Note: the PDK is modified. The flow below ran on IHP SG13G2 with a modified .lib file, in which the cells' delays, pin capacitances and power were randomly rescaled. The results are therefore not those of the original IHP SG13G2. The other PDK files (.lef, .gds, wire RC) are unchanged.

$ cat config.mk
export PLATFORM = ihp-sg13g2
export DESIGN_NAME = pc_stack_param_flat
export DESIGN_NICKNAME = d
export VERILOG_FILES = /design/src/rtl/pc_stack_if.sv /design/src/rtl/pc_stack_param.sv /design/src/flat_wrapper.sv
export SDC_FILE = /design/constraint.sdc
export NUM_CORES = 1
export LEC_CHECK = 0
export ABC_CLOCK_PERIOD_IN_PS = 5800
export BUFFER_PORTS_ARGS = -buffer_cell sg13g2_buf_2
export CAP_MARGIN = 20
export CORE_UTILIZATION = 55
export CTS_BUF_LIST = sg13g2_buf_4 sg13g2_buf_8
export DETAILED_ROUTE_END_ITERATION = 6
export LIB_FILES = /design/modified/sg13g2_stdcell_typ_1p20V_25C.lib
export PLACE_DENSITY = 0.75
export SETUP_SLACK_MARGIN = 0.2
export SYNTH_ARGS = -nofsm -noshare
export SYNTH_HDL_FRONTEND = slang
export SYNTH_SLANG_ARGS = --single-unit
$ cat constraint.sdc
create_clock -name clock_i -period 5.8 [get_ports clock_i]
set_clock_uncertainty 0.05 [all_clocks]
set_input_delay 1.16 -clock clock_i [delete_from_list [all_inputs] [get_ports clock_i]]
set_output_delay 1.16 -clock clock_i [all_outputs]
set_load 0.05 [all_outputs]
$ cat src/rtl/pc_stack_if.sv
// Signal bundle between cpu_control/datapath (master) and the PC/return-address stack (slave).
interface pc_stack_if #(
  parameter int ADDR_W  = 12,
  parameter int WORD_W  = 4,
  parameter int DEPTH   = 3,
  parameter int CYCLE_W = 3
);
  localparam int NW   = ADDR_W / WORD_W;
  localparam int DU_W = $clog2(DEPTH + 1);

  logic               halt;
  logic [CYCLE_W-1:0] cycle;
  logic [1:0]         cmd;
  logic [ADDR_W-1:0]  target;
  logic [WORD_W-1:0]  data;
  logic [NW-1:0]      word_wr;
  logic               inc;
  logic [ADDR_W-1:0]  pc;
  logic [WORD_W-1:0]  pc_word;
  logic               pc_enable;
  logic [DU_W-1:0]    depth_used;
  logic               overflow;
  logic               underflow;

  modport master (
    output halt, cycle, cmd, target, data, word_wr, inc,
    input  pc, pc_word, pc_enable, depth_used, overflow, underflow
  );

  modport slave (
    input  halt, cycle, cmd, target, data, word_wr, inc,
    output pc, pc_word, pc_enable, depth_used, overflow, underflow
  );
endinterface

$ cat src/rtl/pc_stack_param.sv
// Program counter plus DEPTH-level circular return-address stack, serialised onto the nibble bus.
// Define PC_STACK_ERR_EN to build the sticky overflow/underflow flags; otherwise they read as 0.
module pc_stack_param #(
  parameter int ADDR_W  = 12,
  parameter int WORD_W  = 4,
  parameter int DEPTH   = 3,
  parameter int CYCLE_W = 3
) (
  input logic         clock_i,
  input logic         reset_i,
  pc_stack_if.slave   bus
);
  localparam int NW    = ADDR_W / WORD_W;
  localparam int DU_W  = $clog2(DEPTH + 1);
  localparam int PTR_W = (DEPTH > 1) ? $clog2(DEPTH) : 1;

  typedef enum logic [1:0] {
    CMD_NONE = 2'b00,
    CMD_CALL = 2'b01,
    CMD_RET  = 2'b10,
    CMD_JUMP = 2'b11
  } cmd_e;

  logic [ADDR_W-1:0] pc_q, pc_d;
  logic [ADDR_W-1:0] lvl_q [DEPTH];
  logic [ADDR_W-1:0] lvl_d [DEPTH];
  logic [PTR_W-1:0]  ptr_q, ptr_d, ptr_inc_s, ptr_dec_s;
  logic [DU_W-1:0]   du_q, du_d;
  logic              full_s, empty_s;
  logic [WORD_W-1:0] pc_word_s;
  cmd_e              cmd_s;

  assign cmd_s     = cmd_e'(bus.cmd);
  assign full_s    = (du_q == DU_W'(DEPTH));
  assign empty_s   = (du_q == '0);
  // Write pointer walks 0..DEPTH-1 and wraps both ways, so a full stack overwrites its oldest entry.
  assign ptr_inc_s = (ptr_q == PTR_W'(DEPTH - 1)) ? '0 : ptr_q + PTR_W'(1'b1);
  assign ptr_dec_s = (ptr_q == '0) ? PTR_W'(DEPTH - 1) : ptr_q - PTR_W'(1'b1);

  // Next-state: halt > cmd > word_wr > inc.
  always_comb begin
    pc_d  = pc_q;
    lvl_d = lvl_q;
    ptr_d = ptr_q;
    du_d  = du_q;
    if (!bus.halt) begin
      case (cmd_s)
        CMD_CALL: begin
          lvl_d[ptr_q] = pc_q + ADDR_W'(bus.inc);
          ptr_d        = ptr_inc_s;
          pc_d         = bus.target;
          du_d         = full_s ? du_q : du_q + DU_W'(1'b1);
        end
        CMD_RET: begin
          ptr_d = ptr_dec_s;
          pc_d  = lvl_q[ptr_dec_s];
          du_d  = empty_s ? du_q : du_q - DU_W'(1'b1);
        end
        CMD_JUMP: begin
          pc_d = bus.target;
        end
        default: begin
          if (|bus.word_wr) begin
            for (int i = 0; i < NW; i++) begin
              if (bus.word_wr[i]) begin
                pc_d[i*WORD_W +: WORD_W] = bus.data;
              end else begin
                pc_d[i*WORD_W +: WORD_W] = pc_q[i*WORD_W +: WORD_W];
              end
            end
          end else if (bus.inc) begin
            pc_d = pc_q + ADDR_W'(1'b1);
          end else begin
            pc_d = pc_q;
          end
        end
      endcase
    end else begin
      pc_d = pc_q;
    end
  end

  // State registers with synchronous reset.
  always_ff @(posedge clock_i) begin
    if (reset_i) begin
      pc_q  <= '0;
      ptr_q <= '0;
      du_q  <= '0;
      for (int i = 0; i < DEPTH; i++) begin
        lvl_q[i] <= '0;
      end
    end else begin
      pc_q  <= pc_d;
      ptr_q <= ptr_d;
      du_q  <= du_d;
      lvl_q <= lvl_d;
    end
  end

  // Nibble mux for the bus: cycle i carries pc bits [i*WORD_W +: WORD_W], zero outside the PC window.
  always_comb begin
    pc_word_s = '0;
    for (int i = 0; i < NW; i++) begin
      pc_word_s = pc_word_s |
                  ({WORD_W{bus.cycle == CYCLE_W'(i)}} & pc_q[i*WORD_W +: WORD_W]);
    end
  end

  assign bus.pc         = pc_q;
  assign bus.pc_word    = pc_word_s;
  assign bus.pc_enable  = ({{(32-CYCLE_W){1'b0}}, bus.cycle} < 32'(NW));
  assign bus.depth_used = du_q;

`ifdef PC_STACK_ERR_EN
  logic ovf_q, unf_q;

  // Sticky misuse flags, cleared only by reset.
  always_ff @(posedge clock_i) begin
    if (reset_i) begin
      ovf_q <= 1'b0;
      unf_q <= 1'b0;
    end else begin
      ovf_q <= ovf_q | (!bus.halt && (cmd_s == CMD_CALL) && full_s);
      unf_q <= unf_q | (!bus.halt && (cmd_s == CMD_RET) && empty_s);
    end
  end

  assign bus.overflow  = ovf_q;
  assign bus.underflow = unf_q;
`else
  assign bus.overflow  = 1'b0;
  assign bus.underflow = 1'b0;
`endif

endmodule

$ cat src/flat_wrapper.sv
// flat-port wrapper written by rule: the top's interface ports become plain ports
module pc_stack_param_flat 
#(
  parameter int ADDR_W  = 12,
  parameter int WORD_W  = 4,
  parameter int DEPTH   = 3,
  parameter int CYCLE_W = 3
)
  (clock_i, reset_i, bus_halt, bus_cycle, bus_cmd, bus_target, bus_data, bus_word_wr, bus_inc, bus_pc, bus_pc_word, bus_pc_enable, bus_depth_used, bus_overflow, bus_underflow);
  pc_stack_if #(.ADDR_W(ADDR_W), .WORD_W(WORD_W), .DEPTH(DEPTH), .CYCLE_W(CYCLE_W)) bus_i ();
  input logic clock_i;
  input logic reset_i;
  input wire logic [$bits(bus_i.halt)-1:0] bus_halt;
  input wire logic [$bits(bus_i.cycle)-1:0] bus_cycle;
  input wire logic [$bits(bus_i.cmd)-1:0] bus_cmd;
  input wire logic [$bits(bus_i.target)-1:0] bus_target;
  input wire logic [$bits(bus_i.data)-1:0] bus_data;
  input wire logic [$bits(bus_i.word_wr)-1:0] bus_word_wr;
  input wire logic [$bits(bus_i.inc)-1:0] bus_inc;
  output wire logic [$bits(bus_i.pc)-1:0] bus_pc;
  output wire logic [$bits(bus_i.pc_word)-1:0] bus_pc_word;
  output wire logic [$bits(bus_i.pc_enable)-1:0] bus_pc_enable;
  output wire logic [$bits(bus_i.depth_used)-1:0] bus_depth_used;
  output wire logic [$bits(bus_i.overflow)-1:0] bus_overflow;
  output wire logic [$bits(bus_i.underflow)-1:0] bus_underflow;
  assign bus_i.halt = bus_halt;
  assign bus_i.cycle = bus_cycle;
  assign bus_i.cmd = bus_cmd;
  assign bus_i.target = bus_target;
  assign bus_i.data = bus_data;
  assign bus_i.word_wr = bus_word_wr;
  assign bus_i.inc = bus_inc;
  assign bus_pc = bus_i.pc;
  assign bus_pc_word = bus_i.pc_word;
  assign bus_pc_enable = bus_i.pc_enable;
  assign bus_depth_used = bus_i.depth_used;
  assign bus_overflow = bus_i.overflow;
  assign bus_underflow = bus_i.underflow;
  pc_stack_param #(.ADDR_W(ADDR_W), .WORD_W(WORD_W), .DEPTH(DEPTH), .CYCLE_W(CYCLE_W)) u_core (.clock_i(clock_i), .reset_i(reset_i), .bus(bus_i));
endmodule
$ cat ihp-sg13g2_excerpts/config.mk
# Excerpt of ihp-sg13g2/config.mk
# The design's config.mk overrides what is set with ?=.
export DONT_USE_CELLS += \
sg13g2_lgcp_1 \
sg13g2_sighold \
sg13g2_slgcp_1 \
sg13g2_dfrbp_2
export MIN_ROUTING_LAYER    ?= Metal2
export MAX_ROUTING_LAYER    ?= Metal5
$ cat ihp-sg13g2_excerpts/tech.lef
# Excerpt of ihp-sg13g2/lef/sg13g2_tech.lef
LAYER Metal2
  TYPE ROUTING ;
  DIRECTION VERTICAL ;
  PITCH 0.48 ;
  WIDTH 0.20 ;
END Metal2
LAYER Metal3
  TYPE ROUTING ;
  DIRECTION HORIZONTAL ;
  PITCH 0.42 ;
  WIDTH 0.20 ;
END Metal3
LAYER Metal4
  TYPE ROUTING ;
  DIRECTION VERTICAL ;
  PITCH 0.48 ;
  WIDTH 0.20 ;
END Metal4
LAYER Metal5
  TYPE ROUTING ;
  DIRECTION HORIZONTAL ;
  PITCH 0.42 ;
  WIDTH 0.20 ;
END Metal5
# Excerpt of ihp-sg13g2/lef/sg13g2_stdcell.lef
SITE CoreSite
  CLASS CORE ;
  SIZE 0.48 BY 3.78 ;
END CoreSite
$ cat ihp-sg13g2_excerpts/setRC.tcl
# Excerpt of ihp-sg13g2/setRC.tcl
# kohm/um and pF/um, for estimates until the routed wires are extracted.
set_layer_rc -layer Metal2 -resistance 2.53519E-03 -capacitance 1.69121E-04
set_layer_rc -layer Metal3 -resistance 1.54329E-03 -capacitance 1.82832E-04
set_layer_rc -layer Metal4 -resistance 6.31424E-04 -capacitance 1.66454E-04
set_layer_rc -layer Metal5 -resistance 6.84051E-04 -capacitance 8.57431E-05
set_wire_rc -signal -resistance 2.07259E-03 -capacitance 1.73072E-04
set_wire_rc -clock -resistance 2.48603E-03 -capacitance 1.44812E-04
$ cat ihp-sg13g2_excerpts/modified/cells.lib
/* modified .lib: these are not the original PDK's values */
/* An excerpt, not the whole library; the values are the modified ones that the flow read. Cells:
   for some kinds of gate, the type with the most total area after synthesis (run 1). It also covers
   part of the worst setup path after layout (run 1). Some of that path's arcs have their delay
   table, with only the index points near the path's slews and loads. Of an arc's conditions, only
   those that set its delay on the path are kept. The other tables are samples, cut to their first
   index points. Other cells, attributes and tables are omitted. */
/* /design/modified/sg13g2_stdcell_typ_1p20V_25C.lib (modified) */
library (sg13g2_stdcell_typ_1p20V_25C) {
  delay_model : table_lookup;
  capacitive_load_unit (1,pf);
  leakage_power_unit : "1pW";
  time_unit : "1ns";
  voltage_unit : "1V";
  input_threshold_pct_fall : 50;
  input_threshold_pct_rise : 50;
  nom_voltage : 1.2;
  output_threshold_pct_fall : 50;
  output_threshold_pct_rise : 50;
  slew_lower_threshold_pct_fall : 20;
  slew_lower_threshold_pct_rise : 20;
  slew_upper_threshold_pct_fall : 80;
  slew_upper_threshold_pct_rise : 80;
  power_lut_template (POWER_7x7ds1) {
    variable_1 : input_transition_time;
    variable_2 : total_output_net_capacitance;
  }
  lu_table_template (TIMING_DELAY_7x7ds1) {
    variable_1 : input_net_transition;
    variable_2 : total_output_net_capacitance;
  }
  power_lut_template (passive_POWER_7x1ds1) {
    variable_1 : input_transition_time;
  }
  cell (sg13g2_a21oi_1) {
    area : 9.072;
    cell_leakage_power : 69.831;
    pin (Y) {
      direction : "output";
      function : "!((A1*A2)+B1)";
    }
    pin (A1) {
      direction : "input";
      capacitance : 0.00316462;
    }
    pin (A2) {
      direction : "input";
      capacitance : 0.00320196;
    }
    pin (B1) {
      direction : "input";
      capacitance : 0.0030222;
    }
  }
  cell (sg13g2_a22oi_1) {
    area : 10.8486;
    pin (Y) {
      direction : "output";
      function : "!((A1*A2)+(B1*B2))";
      timing () {
        related_pin : "A2";
        timing_sense : negative_unate;
        timing_type : combinational;
        when : "(A1 * B1)";
        cell_fall (TIMING_DELAY_7x7ds1) {
          index_1 ("0.0966, 0.174, 0.3294");
          index_2 ("0.001, 0.0234, 0.039");
          values ( \
            "0.117071, 0.269219, 0.365482", \
            "0.147673, 0.317883, 0.417666", \
            "0.191401, 0.398357, 0.50954" \
          );
        }
      }
    }
    pin (A1) {
      direction : "input";
      capacitance : 0.00325879;
    }
    pin (A2) {
      direction : "input";
      capacitance : 0.00325047;
    }
    pin (B1) {
      direction : "input";
      capacitance : 0.00318976;
    }
    pin (B2) {
      direction : "input";
      capacitance : 0.00316616;
    }
  }
  cell (sg13g2_and2_1) {
    area : 9.072;
    cell_leakage_power : 162.38;
    pin (X) {
      direction : "output";
      function : "(A*B)";
      timing () {
        related_pin : "A";
        timing_sense : positive_unate;
        timing_type : combinational;
        cell_rise (TIMING_DELAY_7x7ds1) {
          index_1 ("0.0186, 0.0966");
          index_2 ("0.001, 0.0234, 0.039");
          values ( \
            "0.0676235, 0.137784, 0.182361", \
            "0.100457, 0.17161, 0.216109" \
          );
        }
      }
    }
    pin (A) {
      direction : "input";
      capacitance : 0.00264426;
    }
    pin (B) {
      direction : "input";
      capacitance : 0.00263756;
    }
  }
  cell (sg13g2_buf_1) {
    area : 7.2576;
    cell_leakage_power : 134.587;
    pin (X) {
      direction : "output";
      function : "A";
    }
    pin (A) {
      direction : "input";
      capacitance : 0.00230866;
    }
  }
  cell (sg13g2_buf_2) {
    area : 9.072;
    pin (X) {
      direction : "output";
      function : "A";
      timing () {
        related_pin : "A";
        timing_sense : positive_unate;
        timing_type : combinational;
        cell_rise (TIMING_DELAY_7x7ds1) {
          index_1 ("0.0186, 0.0966, 0.174");
          index_2 ("0.001, 0.0468, 0.078, 0.1296");
          values ( \
            "0.0616751, 0.138822, 0.186964, 0.26611", \
            "0.102859, 0.181195, 0.229284, 0.308375", \
            "0.129506, 0.209472, 0.257634, 0.336823" \
          );
        }
      }
    }
    pin (A) {
      direction : "input";
      capacitance : 0.00267165;
    }
  }
  cell (sg13g2_dfrbpq_1) {
    area : 48.9888;
    cell_leakage_power : 372.677;
    pin (Q) {
      direction : "output";
      function : "IQ";
      timing () {
        related_pin : "CLK";
        timing_sense : non_unate;
        timing_type : rising_edge;
        cell_rise (TIMING_DELAY_7x7ds1) {
          index_1 ("0.0186, 0.0966");
          index_2 ("0.001, 0.0234, 0.039");
          values ( \
            "0.29074, 0.412094, 0.492662", \
            "0.360622, 0.483046, 0.563829" \
          );
        }
      }
    }
    pin (CLK) {
      direction : "input";
      capacitance : 0.0025758;
      internal_power () {
        rise_power (passive_POWER_7x1ds1) {
          index_1 ("0.0186, 0.0966");
          values ( \
            "0.00729089, 0.00703593" \
          );
        }
      }
    }
    pin (D) {
      direction : "input";
      capacitance : 0.00132025;
    }
    pin (RESET_B) {
      direction : "input";
      capacitance : 0.00473059;
    }
    ff (IQ,IQN) {
      clear : "RESET_B'";
      clocked_on : "CLK";
      next_state : "D";
    }
  }
  cell (sg13g2_inv_1) {
    area : 5.4432;
    cell_leakage_power : 51.6626;
    pin (Y) {
      direction : "output";
      function : "!(A)";
      timing () {
        related_pin : "A";
        timing_sense : negative_unate;
        timing_type : combinational;
        cell_fall (TIMING_DELAY_7x7ds1) {
          index_1 ("0.0186, 0.0966");
          index_2 ("0.001, 0.0234");
          values ( \
            "0.0314164, 0.113994", \
            "0.062701, 0.186203" \
          );
        }
      }
    }
    pin (A) {
      direction : "input";
      capacitance : 0.00260938;
    }
  }
  cell (sg13g2_mux2_1) {
    area : 18.144;
    cell_leakage_power : 211.852;
    pin (X) {
      direction : "output";
      function : "(!S*A0)+(S*A1)";
      timing () {
        related_pin : "A0";
        timing_sense : positive_unate;
        timing_type : combinational;
        cell_rise (TIMING_DELAY_7x7ds1) {
          index_1 ("0.0186, 0.0966");
          index_2 ("0.001, 0.0234, 0.039");
          values ( \
            "0.0738744, 0.139909, 0.181417", \
            "0.107082, 0.173428, 0.215026" \
          );
        }
      }
    }
    pin (A0) {
      direction : "input";
      capacitance : 0.00344788;
    }
    pin (A1) {
      direction : "input";
      capacitance : 0.00357692;
    }
    pin (S) {
      direction : "input";
      capacitance : 0.00626238;
    }
  }
  cell (sg13g2_nand2_1) {
    area : 7.2576;
    cell_leakage_power : 92.62;
    pin (Y) {
      direction : "output";
      function : "!(A*B)";
      timing () {
        related_pin : "A";
        timing_sense : negative_unate;
        timing_type : combinational;
        cell_rise (TIMING_DELAY_7x7ds1) {
          index_1 ("0.0186, 0.0966");
          index_2 ("0.001, 0.0234");
          values ( \
            "0.0395293, 0.151137", \
            "0.0760477, 0.225353" \
          );
        }
      }
    }
    pin (A) {
      direction : "input";
      capacitance : 0.00300137;
    }
    pin (B) {
      direction : "input";
      capacitance : 0.00309724;
    }
  }
  cell (sg13g2_nor2_1) {
    area : 7.2576;
    cell_leakage_power : 72.9727;
    pin (Y) {
      direction : "output";
      function : "!(A+B)";
      timing () {
        related_pin : "B";
        timing_sense : negative_unate;
        timing_type : combinational;
        cell_rise (TIMING_DELAY_7x7ds1) {
          index_1 ("0.0966, 0.174, 0.3294");
          index_2 ("0.001, 0.0234, 0.039");
          values ( \
            "0.106139, 0.369802, 0.533953", \
            "0.128627, 0.430337, 0.596831", \
            "0.159317, 0.536656, 0.720363" \
          );
        }
      }
      internal_power () {
        related_pin : "B";
        rise_power (POWER_7x7ds1) {
          index_1 ("0.0186, 0.0966, 0.174");
          index_2 ("0.001, 0.0234");
          values ( \
            "0.00156733, 0.00186049", \
            "0.0015088, 0.00168276", \
            "0.00161692, 0.00166724" \
          );
        }
      }
    }
    pin (A) {
      direction : "input";
      capacitance : 0.00322312;
    }
    pin (B) {
      direction : "input";
      capacitance : 0.0030942;
    }
  }
  cell (sg13g2_o21ai_1) {
    area : 9.072;
    cell_leakage_power : 86.1152;
    pin (Y) {
      direction : "output";
      function : "!((A1+A2)*B1)";
      timing () {
        related_pin : "A1";
        timing_sense : negative_unate;
        timing_type : combinational;
        cell_rise (TIMING_DELAY_7x7ds1) {
          index_1 ("0.0186, 0.0966");
          index_2 ("0.001, 0.0234");
          values ( \
            "0.119646, 0.400292", \
            "0.170673, 0.458297" \
          );
        }
      }
      internal_power () {
        related_pin : "B1";
        rise_power (POWER_7x7ds1) {
          index_1 ("0.0186, 0.0966, 0.174");
          index_2 ("0.001, 0.0234");
          values ( \
            "0.001519, 0.00197964", \
            "0.00138144, 0.00176794", \
            "0.00151444, 0.00163819" \
          );
        }
      }
    }
    pin (A1) {
      direction : "input";
      capacitance : 0.00455159;
    }
    pin (A2) {
      direction : "input";
      capacitance : 0.00450981;
    }
    pin (B1) {
      direction : "input";
      capacitance : 0.004333;
    }
  }
  cell (sg13g2_or2_1) {
    area : 9.072;
    cell_leakage_power : 104.554;
    pin (X) {
      direction : "output";
      function : "(A+B)";
      timing () {
        related_pin : "A";
        timing_sense : positive_unate;
        timing_type : combinational;
        cell_rise (TIMING_DELAY_7x7ds1) {
          index_1 ("0.0186, 0.0966");
          index_2 ("0.001, 0.0234");
          values ( \
            "0.102024, 0.221437", \
            "0.16929, 0.289651" \
          );
        }
      }
    }
    pin (A) {
      direction : "input";
      capacitance : 0.0029625;
    }
    pin (B) {
      direction : "input";
      capacitance : 0.00275654;
    }
  }
  cell (sg13g2_tiehi) {
    area : 7.2576;
    cell_leakage_power : 69.6793;
    pin (L_HI) {
      direction : "output";
      function : "1";
    }
  }
  cell (sg13g2_xnor2_1) {
    area : 14.5152;
    cell_leakage_power : 155.814;
    pin (Y) {
      direction : "output";
      function : "!(A^B)";
      timing () {
        related_pin : "A";
        timing_sense : non_unate;
        timing_type : combinational;
        cell_rise (TIMING_DELAY_7x7ds1) {
          index_1 ("0.0186, 0.0966");
          index_2 ("0.001, 0.0234, 0.039");
          values ( \
            "0.0930173, 0.31877, 0.472553", \
            "0.140114, 0.373777, 0.528183" \
          );
        }
      }
    }
    pin (A) {
      direction : "input";
      capacitance : 0.00539692;
    }
    pin (B) {
      direction : "input";
      capacitance : 0.00488478;
    }
  }
}
The following results are with the modified .lib, not the original.
Use of the excerpt's cells after synthesis (run 1)
Instances and area
  dfrbpq_1: number 52, area of all instances 2547.4 um2
  nor2_1: number 74, area of all instances 537.1 um2
  o21ai_1: number 54, area of all instances 489.9 um2
  a21oi_1: number 33, area of all instances 299.4 um2
  xnor2_1: number 16, area of all instances 232.2 um2
  buf_1: number 31, area of all instances 225.0 um2
  mux2_1: number 12, area of all instances 217.7 um2
  a22oi_1: number 17, area of all instances 184.4 um2
  nand2_1: number 18, area of all instances 130.6 um2
  and2_1: number 8, area of all instances 72.6 um2
  inv_1: number 9, area of all instances 49.0 um2
  buf_2: number 5, area of all instances 45.4 um2
  or2_1: number 4, area of all instances 36.3 um2
  tiehi: number 1, area of all instances 7.3 um2
  other types (20): number 97, area of all instances 1148.5 um2
  all cells: number 431, area of all instances 6222.7 um2

Worst setup path after layout (run 1), arc by arc
Extracted parasitics: loads include the wires, and delays are computed at the effective capacitance, not at the whole load.
Start of the path
  path type: input-to-output
  input arrival: 1.1600 ns
Arc by arc
  buf_2: arc A->X, edge in and out rise->rise, wire delay to the input 0.0000 ns, input transition 0.0001 ns, fanout 2, load 0.0073 pF, cell delay 0.0624 ns
  inv_1: arc A->Y, edge in and out rise->fall, wire delay to the input 0.0000 ns, input transition 0.0281 ns, fanout 5, load 0.0201 pF, cell delay 0.1096 ns
  nor2_1: arc B->Y, edge in and out fall->rise, wire delay to the input 0.0001 ns, input transition 0.1072 ns, fanout 4, load 0.0175 pF, cell delay 0.3067 ns
  a22oi_1: arc A2->Y, edge in and out rise->fall, wire delay to the input 0.0002 ns, input transition 0.3025 ns, fanout 1, load 0.0039 pF, cell delay 0.2100 ns
  nor2_1: arc B->Y, edge in and out fall->rise, wire delay to the input 0.0000 ns, input transition 0.1506 ns, fanout 1, load 0.0043 pF, cell delay 0.1647 ns
  buf_2: arc A->X, edge in and out rise->rise, wire delay to the input 0.0000 ns, input transition 0.1366 ns, fanout 1, load 0.0557 pF, cell delay 0.2089 ns
End of the path
  data arrival time: 2.2236 ns
  required time: 4.5900 ns
  path slack: 2.3664 ns

The following results are with the modified .lib, not the original.
==> flow_summary.json, run 1 <==
{
  "drt-vias-per-instance": 5.96,
  "drv_fanout": 0,
  "end_kind": "output port",
  "antenna_found_initial": 0,
  "die_h_um": 141,
  "grt_use_metal2": 0.234,
  "clkPwrFrac": 0.253,
  "drc_errors": 0,
  "worst_slew_pin_slew_ns": 0.856,
  "clk_latency_ns": 0.26,
  "cts.sinks": 52,
  "cts_setup_buffers": 0,
  "ir_drop_uv": 1150,
  "fmax_ghz": 0.291,
  "globalplace.congestion": 0.451,
  "grt_first_pass_wirelength_mm": 21.2,
  "root_buffer": "buf_4",
  "die_area_mm2": 0.0200,
  "min_period_ns": 3.43,
  "post-place-ws_ns": 2.16,
  "p_int_uw": 437,
  "yosysTopAreaCell": "dfrbpq_1",
  "detailed_place_hpwl_mm": 10.5,
  "htreeDepth": 3,
  "ctsResizeCount": 0,
  "seq_area_frac_synth": 0.409,
  "post-route-period-util": 0.592,
  "setup_ws_ns": 2.37,
  "grt.busiest_layer": "Metal2",
  "p_sw_uw": 159,
  "p_total_uw": 597,
  "fillCellCount": 581,
  "rsz0062_at_grt": "false",
  "drt_wl_total_mm": 13.3,
  "power_frac_seq": 0.569,
  "hold_viol_final": 0,
  "diodes": 0,
  "switching_share": 0.267,
  "io_buffers": 46,
  "cts_tree": "done",
  "clk_pin_slew_ns": 0.05,
  "syn_area_mm2": 0.00622,
  "coreArea_mm2": 0.0108,
  "synth_cell_types": 34,
  "metal3WireLength_mm": 6.04,
  "synth_top_area_share": 0.409,
  "hold_ws_ns": 0.629,
  "hold_class": "reg2reg",
  "cts_hold_buf": 0,
  "synth-seq-cells": 52,
  "area_growth_pct": 13.6,
  "initial_utilization": 0.575,
  "worstPathRequired_ns": 4.59,
  "status": "completed",
  "std_cell_rows": 27,
  "slew_violations": 0,
  "grt_use_total": 0.0931,
  "setup_viol": 0,
  "start_kind": "input pin",
  "synth-main-ff-cell": "dfrbpq_1",
  "crit_fanout": 5,
  "routed-wl-metal4_um": 412,
  "first_iter_violations": 256,
  "clock_path_buffers": 2,
  "grt_use_metal4": 0,
  "p_per_area_mw_per_mm2": 84.4,
  "fin_nets": 564,
  "combPwrFrac": 0.177,
  "avgSynthCellArea_um2": 14.4,
  "ant_nets": 0,
  "drt_first_pass_iters": 4,
  "drive_above_1_share": 0.119,
  "routedWlPerCell_um": 24.7,
  "grt_overflow": 0,
  "multi_input_area_mm2": 0.00325,
  "wl_metal2_mm": 6.85,
  "use_metal3": 0.148,
  "vias": 3204,
  "cts_buffers": 9,
  "drv_cap": 0,
  "critPathKind": "in2out",
  "die_width_um": 141,
  "critPathArrivalTime_ns": 2.22,
  "tap_cells": 0,
  "leakage_nw": 286,
  "seqCellArea_mm2": 0.00255,
  "io_pins": 49,
  "grt_pass1_vias": 3281,
  "grt_max_degree": 9,
  "tns_ns": 0,
  "instances_no_fill": 538,
  "ys_warn_count": 1,
  "netlist_instances": 431,
  "dp_cells": 525,
  "max_slew_margin": 0.659,
  "yosys-top-cells-area": "dfrbpq_1, nor2_1, o21ai_1"
}
-- registers in the layout, summed over array words and instances (netlist names) --
| name | count |
|---|---|
| u_core.bus.depth_used | 2 |
| u_core.lvl_q | 36 |
| u_core.bus.pc | 12 |
| u_core.ptr_q | 2 |
-- cell usage in the layout (no fill, tap or decap), drive strengths merged, types with 13 or more instances in the layout --
cell and instances:
buf 91, nor2 76, o21ai 54, dfrbpq 52, tiehi 52, a21oi 33, nor3 21, nand2 20
a22oi 17, xnor2 16, inv 13, mux2 13
-- worst max-delay path: stages --
cell and delay [ns]:
buf_2 0.06, inv_1 0.11, nor2_1 0.31, a22oi_1 0.21
nor2_1 0.16, buf_2 0.21
-- cell families (layout without fill, tap and decap cells) --
group	after synthesis	in the layout	share of synthesized area
and+or+nand+nor	171	171	0.237
AOI/OAI and AO/OA	123	123	0.197
DFF	52	52	0.409
buffers and inverters	49	104	0.0665
xor gates and xnor gates	21	21	0.0490
muxes	13	13	0.0382
other	2	54	0.00233
-- final timing paths --
| check | startpoint | endpoint | slack, ns | cells after the start |
|---|---|---|---|---|
| setup / recovery | bus_cycle[0] | bus_pc_word[2] | 2.37 | 6 |
| setup reg to reg | u_core.bus.pc[3] | u_core.lvl_q[9] | 2.80 | 5 |
| hold / removal | u_core.lvl_q[27] | u_core.lvl_q[27] | 0.63 | 2 |
| hold reg to reg | u_core.lvl_q[27] | u_core.lvl_q[27] | 0.63 | 2 |
-- cell usage after synthesis (5+ instances only) --
| cell | number |
|---|---|
| nor3_1 | 18 |
| nor2_1 | 74 |
| buf_2 | 5 |
| and2_1 | 8 |
| nand3_1 | 8 |
| o21ai_1 | 54 |
| xor2_1 | 5 |
| nor2b_1 | 5 |
| a21o_1 | 12 |
| buf_1 | 31 |
| nand4_1 | 6 |
| nand2_1 | 18 |
| nand2b_1 | 12 |
| dfrbpq_1 | 52 |
| a22oi_1 | 17 |
| mux2_1 | 12 |
| xnor2_1 | 16 |
| a221oi_1 | 7 |
| inv_1 | 9 |
| a21oi_1 | 33 |
-- stage by stage --
step	util	cell area [um^2]
6_report	0.653	7070
5_1_grt	0.653	7070
4_1_cts	0.653	7070
3_5_place_dp	0.639	6910
3_3_place_gp	0.639	6910
2_1_floorplan	-	6600
-- power by group through the flow --
stage / clock (mW) / combinational [mW] / sequential [mW]
2_1_floorplan: 0 / 0.0703 / 0.350
5_1_grt: 0.165 / 0.116 / 0.341
3_3_place_gp: 0 / 0.103 / 0.345
4_1_cts: 0.152 / 0.104 / 0.340
6_report: 0.151 / 0.106 / 0.340
3_5_place_dp: 0 / 0.104 / 0.345
-- per-layer routing --
| layer | share of wire | vias to the layer above |
|---|---|---|
| Metal5 | 0 | - |
| Metal1 | - | 1680 |
| Metal4 | 0.031 | 0 |
| Metal2 | 0.52 | 1451 |
| Metal3 | 0.45 | 73 |
-- final cells by class --
type                            count  area share
Multi-Input combinational cell    328       0.460
Sequential cell                    52       0.360
Timing Repair Buffer               82      0.0960
Tie cell                           54      0.0555
Clock buffer                        9      0.0185
Inverter                            9     0.00693
Clock inverter                      4     0.00308
Note: power is estimated with default switching activity, not from simulation.
==> run 2, diff against run 1 <==
--- a/config.mk
+++ b/config.mk
@@ -5,14 +5,15 @@
 export SDC_FILE = /design/constraint.sdc
 export NUM_CORES = 1
 export LEC_CHECK = 0
-export ABC_CLOCK_PERIOD_IN_PS = 5800
+export ABC_AREA = 1
+export ABC_CLOCK_PERIOD_IN_PS = 2850
 export BUFFER_PORTS_ARGS = -buffer_cell sg13g2_buf_2
 export CAP_MARGIN = 20
-export CORE_UTILIZATION = 55
+export CORE_UTILIZATION = 53
 export CTS_BUF_LIST = sg13g2_buf_4 sg13g2_buf_8
 export DETAILED_ROUTE_END_ITERATION = 6
 export LIB_FILES = /design/modified/sg13g2_stdcell_typ_1p20V_25C.lib
-export PLACE_DENSITY = 0.75
+export PLACE_DENSITY = 0.76
 export SETUP_SLACK_MARGIN = 0.2
 export SYNTH_ARGS = -nofsm -noshare
 export SYNTH_HDL_FRONTEND = slang
==> constraint.sdc (replaced) <==
create_clock -name clock_i -period 2.85 [get_ports clock_i]
set_clock_uncertainty 0.05 [all_clocks]
set_input_delay 0.57 -clock clock_i [delete_from_list [all_inputs] [get_ports clock_i]]
set_output_delay 0.57 -clock clock_i [all_outputs]
set_load 0.05 [all_outputs]
The following results are with the modified .lib, not the original.
==> run 2 against run 1 <==
Compared with the run above: synthesized cell count is 7.2% lower; largest cell class unchanged; power rose by 100%; critical endpoint is now u_core.lvl_q[19]; worst setup slack got worse by 2.0 ns; first-iteration DRC count is 11% lower; hold slack worse by 0.10 ns; non-clock buffer count fell by 4; sequential power increased by 100%; via count down 4.1%; core utilization rose by 0.58 points.
==> flow_summary.json, run 2 <==
{
  "hold_viol_final": 0,
  "critPathArrivalTime_ns": 2.39,
  "diodes": 0,
  "cts_tree": "done",
  "netlist_instances": 400,
  "drt_wl_total_mm": 12.0,
  "rsz0062_at_grt": "false",
  "clkPwrFrac": 0.253,
  "grt_overflow": 0,
  "max_flop_register": "u_core.lvl_q",
  "worst_slew_pin_slew_ns": 0.537,
  "leakage_nw": 270,
  "hold_class": "reg2reg",
  "yosys-top-cells-area": "dfrbpq_1, a21oi_1, o21ai_1",
  "clk_latency_ns": 0.27,
  "drt_first_pass_iters": 4,
  "r2r-start": "u_core.bus.pc[5]",
  "reg2reg_depth": 6,
  "grt_use_metal4": 0,
  "end_kind": "flop",
  "cts_buffers": 9,
  "vias": 3074,
  "yosysTopAreaCell": "dfrbpq_1",
  "fin_nets": 549,
  "htreeDepth": 3,
  "critPathKind": "in2reg",
  "io_buffers": 46,
  "switching_share": 0.264,
  "crit_fanout": 8,
  "ys_warn_count": 1,
  "slew_violations": 0,
  "drc_errors": 0,
  "grt_use_total": 0.0852,
  "clk_pin_slew_ns": 0.05,
  "p_sw_uw": 317,
  "area_growth_pct": 17.4,
  "min_period_ns": 2.46,
  "std_cell_rows": 26,
  "use_metal3": 0.137,
  "post-place-ws_ns": 0.155,
  "grt_pass1_vias": 3022,
  "min_path_cells": 2,
  "synth-seq-cells": 52,
  "grt_max_degree": 9,
  "detailed_place_hpwl_mm": 9.79,
  "grt_first_pass_wirelength_mm": 18.5,
  "routedWlPerCell_um": 23.0,
  "power_frac_seq": 0.576,
  "max_slew_margin": 0.786,
  "r2r_end": "u_core.lvl_q[9]",
  "grt.busiest_layer": "Metal2",
  "cts_setup_buffers": 0,
  "p_total_mw": 1.20,
  "instances_no_fill": 523,
  "synth-main-ff-cell": "dfrbpq_1",
  "setup_viol": 0,
  "io_pins": 49,
  "seq_area_frac_synth": 0.450,
  "min_from": "u_core.lvl_q[25]",
  "fillCellCount": 518,
  "first_iter_violations": 228,
  "cts.sinks": 52,
  "status": "completed",
  "ctsResizeCount": 0,
  "final_common_cell": "a21oi_1",
  "globalplace.congestion": 0.518,
  "worstPathRequired_ns": 2.78,
  "syn_area_mm2": 0.00566,
  "cts_hold_buf": 0,
  "min_to": "u_core.lvl_q[25]",
  "antenna_found_initial": 0,
  "die_width_um": 138,
  "start_kind": "input pin",
  "reg2reg_setup_slack_ns": 0.43,
  "setup_ws_ns": 0.385,
  "dp_cells": 510,
  "drv_cap": 0,
  "die_h_um": 138,
  "ir_drop_uv": 4700,
  "p_per_area_mw_per_mm2": 181,
  "drt-vias-per-instance": 5.88,
  "combPwrFrac": 0.171,
  "drv_fanout": 0,
  "post-route-period-util": 0.865,
  "grt_use_metal2": 0.213,
  "synth_cell_types": 33,
  "synth.most_common_cell": "a21oi_1",
  "layout_common_cells": "a21oi_1, nand2_1, o21ai_1",
  "synth_commonest_cells": "a21oi_1, nand2_1, o21ai_1, dfrbpq_1, inv_1",
  "tap_cells": 0,
  "ant_nets": 0,
  "die_area_mm2": 0.0191,
  "p_int_uw": 883,
  "avgSynthCellArea_um2": 14.2,
  "fmax_ghz": 0.406,
  "initial_utilization": 0.561,
  "tns_ns": 0,
  "clock_path_buffers": 2,
  "drive_above_1_share": 0.153,
  "coreArea_mm2": 0.0101,
  "synth_top_area_share": 0.450,
  "largest_reg_flops": 36,
  "root_buffer": "buf_4"
}
==> run 2: how the worst max path moves through the flow <==
stage | slack, ns | endpoint | startpoint | cells after the start
global route | 0.22 | u_core.bus.pc[9] | u_core.ptr_q[0] | 9
CTS | 0.36 | u_core.bus.pc[9] | u_core.ptr_q[1] | 10
finish | 0.39 | u_core.lvl_q[19] | bus_cmd[0] | 10
detailed placement | 0.15 | u_core.lvl_q[19] | bus_cmd[0] | 10
floorplan | 0.46 | u_core.lvl_q[21] | u_core.bus.pc[0] | 7
global placement | 0.27 | u_core.lvl_q[18] | bus_cmd[0] | 10
==> run 2: critical path, stage by stage <==
cell,delay [ns]
buf_2,0.10
inv_2,0.08
nor2_1,0.16
inv_1,0.10
nor2_1,0.23
inv_2,0.19
nor2_2,0.32
buf_1,0.27
o21ai_1,0.19
a21oi_1,0.18
==> run 2: final cells by class <==
type / count / area, um^2 / area share
inverters: 40 / 245 / 0.0368
clock buffers: 9 / 131 / 0.0197
tie cells: 54 / 392 / 0.0590
repair buffers: 78 / 659 / 0.0991
clock inverters: 4 / 21.8 / 0.00328
multi-input cells: 286 / 2650 / 0.399
flip-flops and latches: 52 / 2550 / 0.383
==> run 2: cell families (layout without fill, tap and decap cells) <==
group           after synthesis  count (layout)  synth area share
flops                        52              52             0.450
other cells                   2              54           0.00256
xor+xnor                     10              10            0.0256
mux                           2               2           0.00705
compound gates              138             138             0.232
buf+inv                      60             131            0.0801
simple gates                136             136             0.203
==> run 2: metrics by stage <==
stage | utilization | area [um^2] | hold slack [ns]
3_5_place_dp | 0.643 | 6490 | 0.501
2_1_floorplan | - | 6040 | 0.449
3_3_place_gp | 0.643 | 6490 | 0.481
5_1_grt | 0.659 | 6650 | 0.529
6_report | 0.659 | 6650 | 0.528
4_1_cts | 0.658 | 6640 | 0.530
==> run 2: layer usage <==
layer / share of wire / vias up / wire, um
Metal4: 0.050 / 2 / 597
Metal5: 0.00033 / - / 4
Metal3: 0.46 / 110 / 5560
Metal2: 0.49 / 1366 / 5850
Metal1: - / 1596 / -
==> run 2: power by group through the flow <==
stage,clock [mW],combinational (mW),sequential (mW)
after floorplan,0,0.113,0.722
after global placement,0,0.199,0.700
after detailed placement,0,0.201,0.701
after CTS,0.312,0.202,0.691
after global routing,0.341,0.224,0.692
final,0.304,0.205,0.691
==> run 3, diff against run 2 <==
--- a/config.mk
+++ b/config.mk
@@ -9,7 +9,9 @@
 export ABC_CLOCK_PERIOD_IN_PS = 2850
 export BUFFER_PORTS_ARGS = -buffer_cell sg13g2_buf_2
 export CAP_MARGIN = 20
-export CORE_UTILIZATION = 53
+export CELL_PAD_IN_SITES_DETAIL_PLACEMENT = 0
+export CELL_PAD_IN_SITES_GLOBAL_PLACEMENT = 1
+export CORE_UTILIZATION = 41
 export CTS_BUF_LIST = sg13g2_buf_4 sg13g2_buf_8
 export DETAILED_ROUTE_END_ITERATION = 6
 export LIB_FILES = /design/modified/sg13g2_stdcell_typ_1p20V_25C.lib
The following results are with the modified .lib, not the original.
==> run 3 against run 2 <==
Compared with the run above: final area is 1.3% higher; fmax rose by 1.2%; non-clock buffer count up 5; clock power hardly changed; combinational power rose by 3%; first-iteration DRC count down 6.1%; sequential power is essentially flat; critical path depth down 1; clock-buffer cell count unchanged; via count up 1.6%; final cell count increased by 0.96%; core utilization shrank 15 points; largest cell class unchanged; largest power group unchanged.
==> flow_summary.json, run 3 (synthesis results as in run 2) <==
{
  "status": "completed",
  "critPathArrivalTime_ns": 2.40,
  "critPathKind": "reg2reg",
  "cts_tree": "done",
  "fmax_ghz": 0.411,
  "use_metal3": 0.124,
  "min_period_ns": 2.44,
  "cts.sinks": 52,
  "crit_fanout": 8,
  "tns_ns": 0,
  "grt_max_degree": 9,
  "area_growth_pct": 18.8,
  "grt_pass1_vias": 3167,
  "power_frac_seq": 0.573,
  "end_kind": "flop",
  "worst_slew_pin_slew_ns": 0.465,
  "ant_nets": 0,
  "first_iter_violations": 214,
  "grt_overflow": 0,
  "ir_drop_uv": 1370,
  "worstPathRequired_ns": 2.81,
  "cts_hold_buf": 0,
  "tap_cells": 0,
  "multi_input_area_mm2": 0.00266,
  "hold_viol_final": 0,
  "io_buffers": 46,
  "reg2reg_depth": 9,
  "seqCellArea_mm2": 0.00255,
  "fillCellCount": 829,
  "drt_first_pass_iters": 4,
  "min_path_cells": 2,
  "drt_wl_total_mm": 13.2,
  "metal3WireLength_mm": 6.11,
  "grt.busiest_layer": "Metal2",
  "largest_reg_flops": 36,
  "setup_viol": 0,
  "grt_use_metal2": 0.197,
  "detailed_place_hpwl_mm": 10.6,
  "clock_path_buffers": 2,
  "routedWlPerCell_um": 25.0,
  "cts_buffers": 9,
  "post-place-ws_ns": 0.247,
  "drive_above_1_share": 0.159,
  "clk_pin_slew_ns": 0.06,
  "drv_fanout": 0,
  "rsz0062_at_grt": "false",
  "io_pins": 49,
  "globalplace.congestion": 0.504,
  "grt_use_metal4": 0.000785,
  "die_area_mm2": 0.0233,
  "p_per_area_mw_per_mm2": 179,
  "die_width_um": 153,
  "hold_class": "reg2reg",
  "leakage_nw": 487,
  "routed-wl-metal4_um": 344,
  "coreArea_mm2": 0.0133,
  "root_buffer": "buf_4",
  "initial_utilization": 0.427,
  "layout_common_cells": "a21oi_1, nand2_1, o21ai_1",
  "drt-vias-per-instance": 5.92,
  "diodes": 0,
  "setup_ws_ns": 0.414,
  "post-route-period-util": 0.855,
  "p_sw_uw": 323,
  "fin_nets": 554,
  "drv_cap": 0,
  "max_flop_register": "u_core.lvl_q",
  "std_cell_rows": 30,
  "antenna_found_initial": 0,
  "grt_first_pass_wirelength_mm": 20.8,
  "hold_ws_ns": 0.515,
  "max_slew_margin": 0.815,
  "p_int_uw": 885,
  "slew_violations": 0,
  "vias": 3124,
  "switching_share": 0.267,
  "die_h_um": 153,
  "htreeDepth": 3,
  "drc_errors": 0,
  "clkPwrFrac": 0.253,
  "start_kind": "flop",
  "combPwrFrac": 0.175,
  "clk_latency_ns": 0.26,
  "grt_use_total": 0.0783,
  "wl_metal2_mm": 6.76,
  "final_common_cell": "a21oi_1"
}
run 3: final timing paths:
check             slack (ns)                 to             start
hold / removal          0.52   u_core.lvl_q[24]  u_core.lvl_q[24]
hold reg to reg         0.52   u_core.lvl_q[24]  u_core.lvl_q[24]
setup / recovery        0.41  u_core.bus.pc[10]   u_core.ptr_q[1]
setup reg to reg        0.41  u_core.bus.pc[10]   u_core.ptr_q[1]
run 3: timing repair:
action	in CTS	in global routing
setup endpoints to repair	0	9
resized for setup	0	4
setup buffers	0	1
run 3: final cells by class:
cell class,instances,area share
multi-input cells,286,0.395
inverters,40,0.0364
flip-flops and latches,52,0.379
repair buffers,83,0.109
clock inverters,4,0.00323
tie cells,54,0.0582
clock buffers,9,0.0194
run 3: worst max-delay path, stage by stage (launching register included):
cell      delay [ns]
dfrbpq_1        0.43
inv_1           0.12
nor2_1          0.30
inv_2           0.18
nor2_2          0.19
buf_1           0.28
nand2_1         0.16
nand3_1         0.16
nor2_1          0.13
a21oi_1         0.17
run 3: routing by layer:
metal   part of all wire  vias to the layer above
Metal3              0.46                       74
Metal2              0.51                     1442
Metal4             0.026                        0
Metal1                 -                     1608
Metal5                 0                        -
run 3: per-stage QoR:
| stage | total power, mW | cells | util | instance area, um^2 |
|---|---|---|---|---|
| floorplan | 0.835 | 452 | - | 6040 |
| global placement | 0.906 | 514 | 0.494 | 6560 |
| detailed placement | 0.908 | 514 | 0.494 | 6560 |
| CTS | 1.22 | 527 | 0.505 | 6710 |
| global route | 1.27 | 528 | 0.507 | 6730 |
| finish | 1.21 | 528 | 0.507 | 6730 |
run 3: power by group through the flow:
stage               clock network [mW]  logic [mW]  registers, mW
global placement                     0       0.205          0.701
floorplan                            0       0.113          0.722
finish                           0.305       0.211          0.692
detailed placement                   0       0.206          0.702
global route                     0.344       0.232          0.694
CTS                              0.318       0.207          0.691
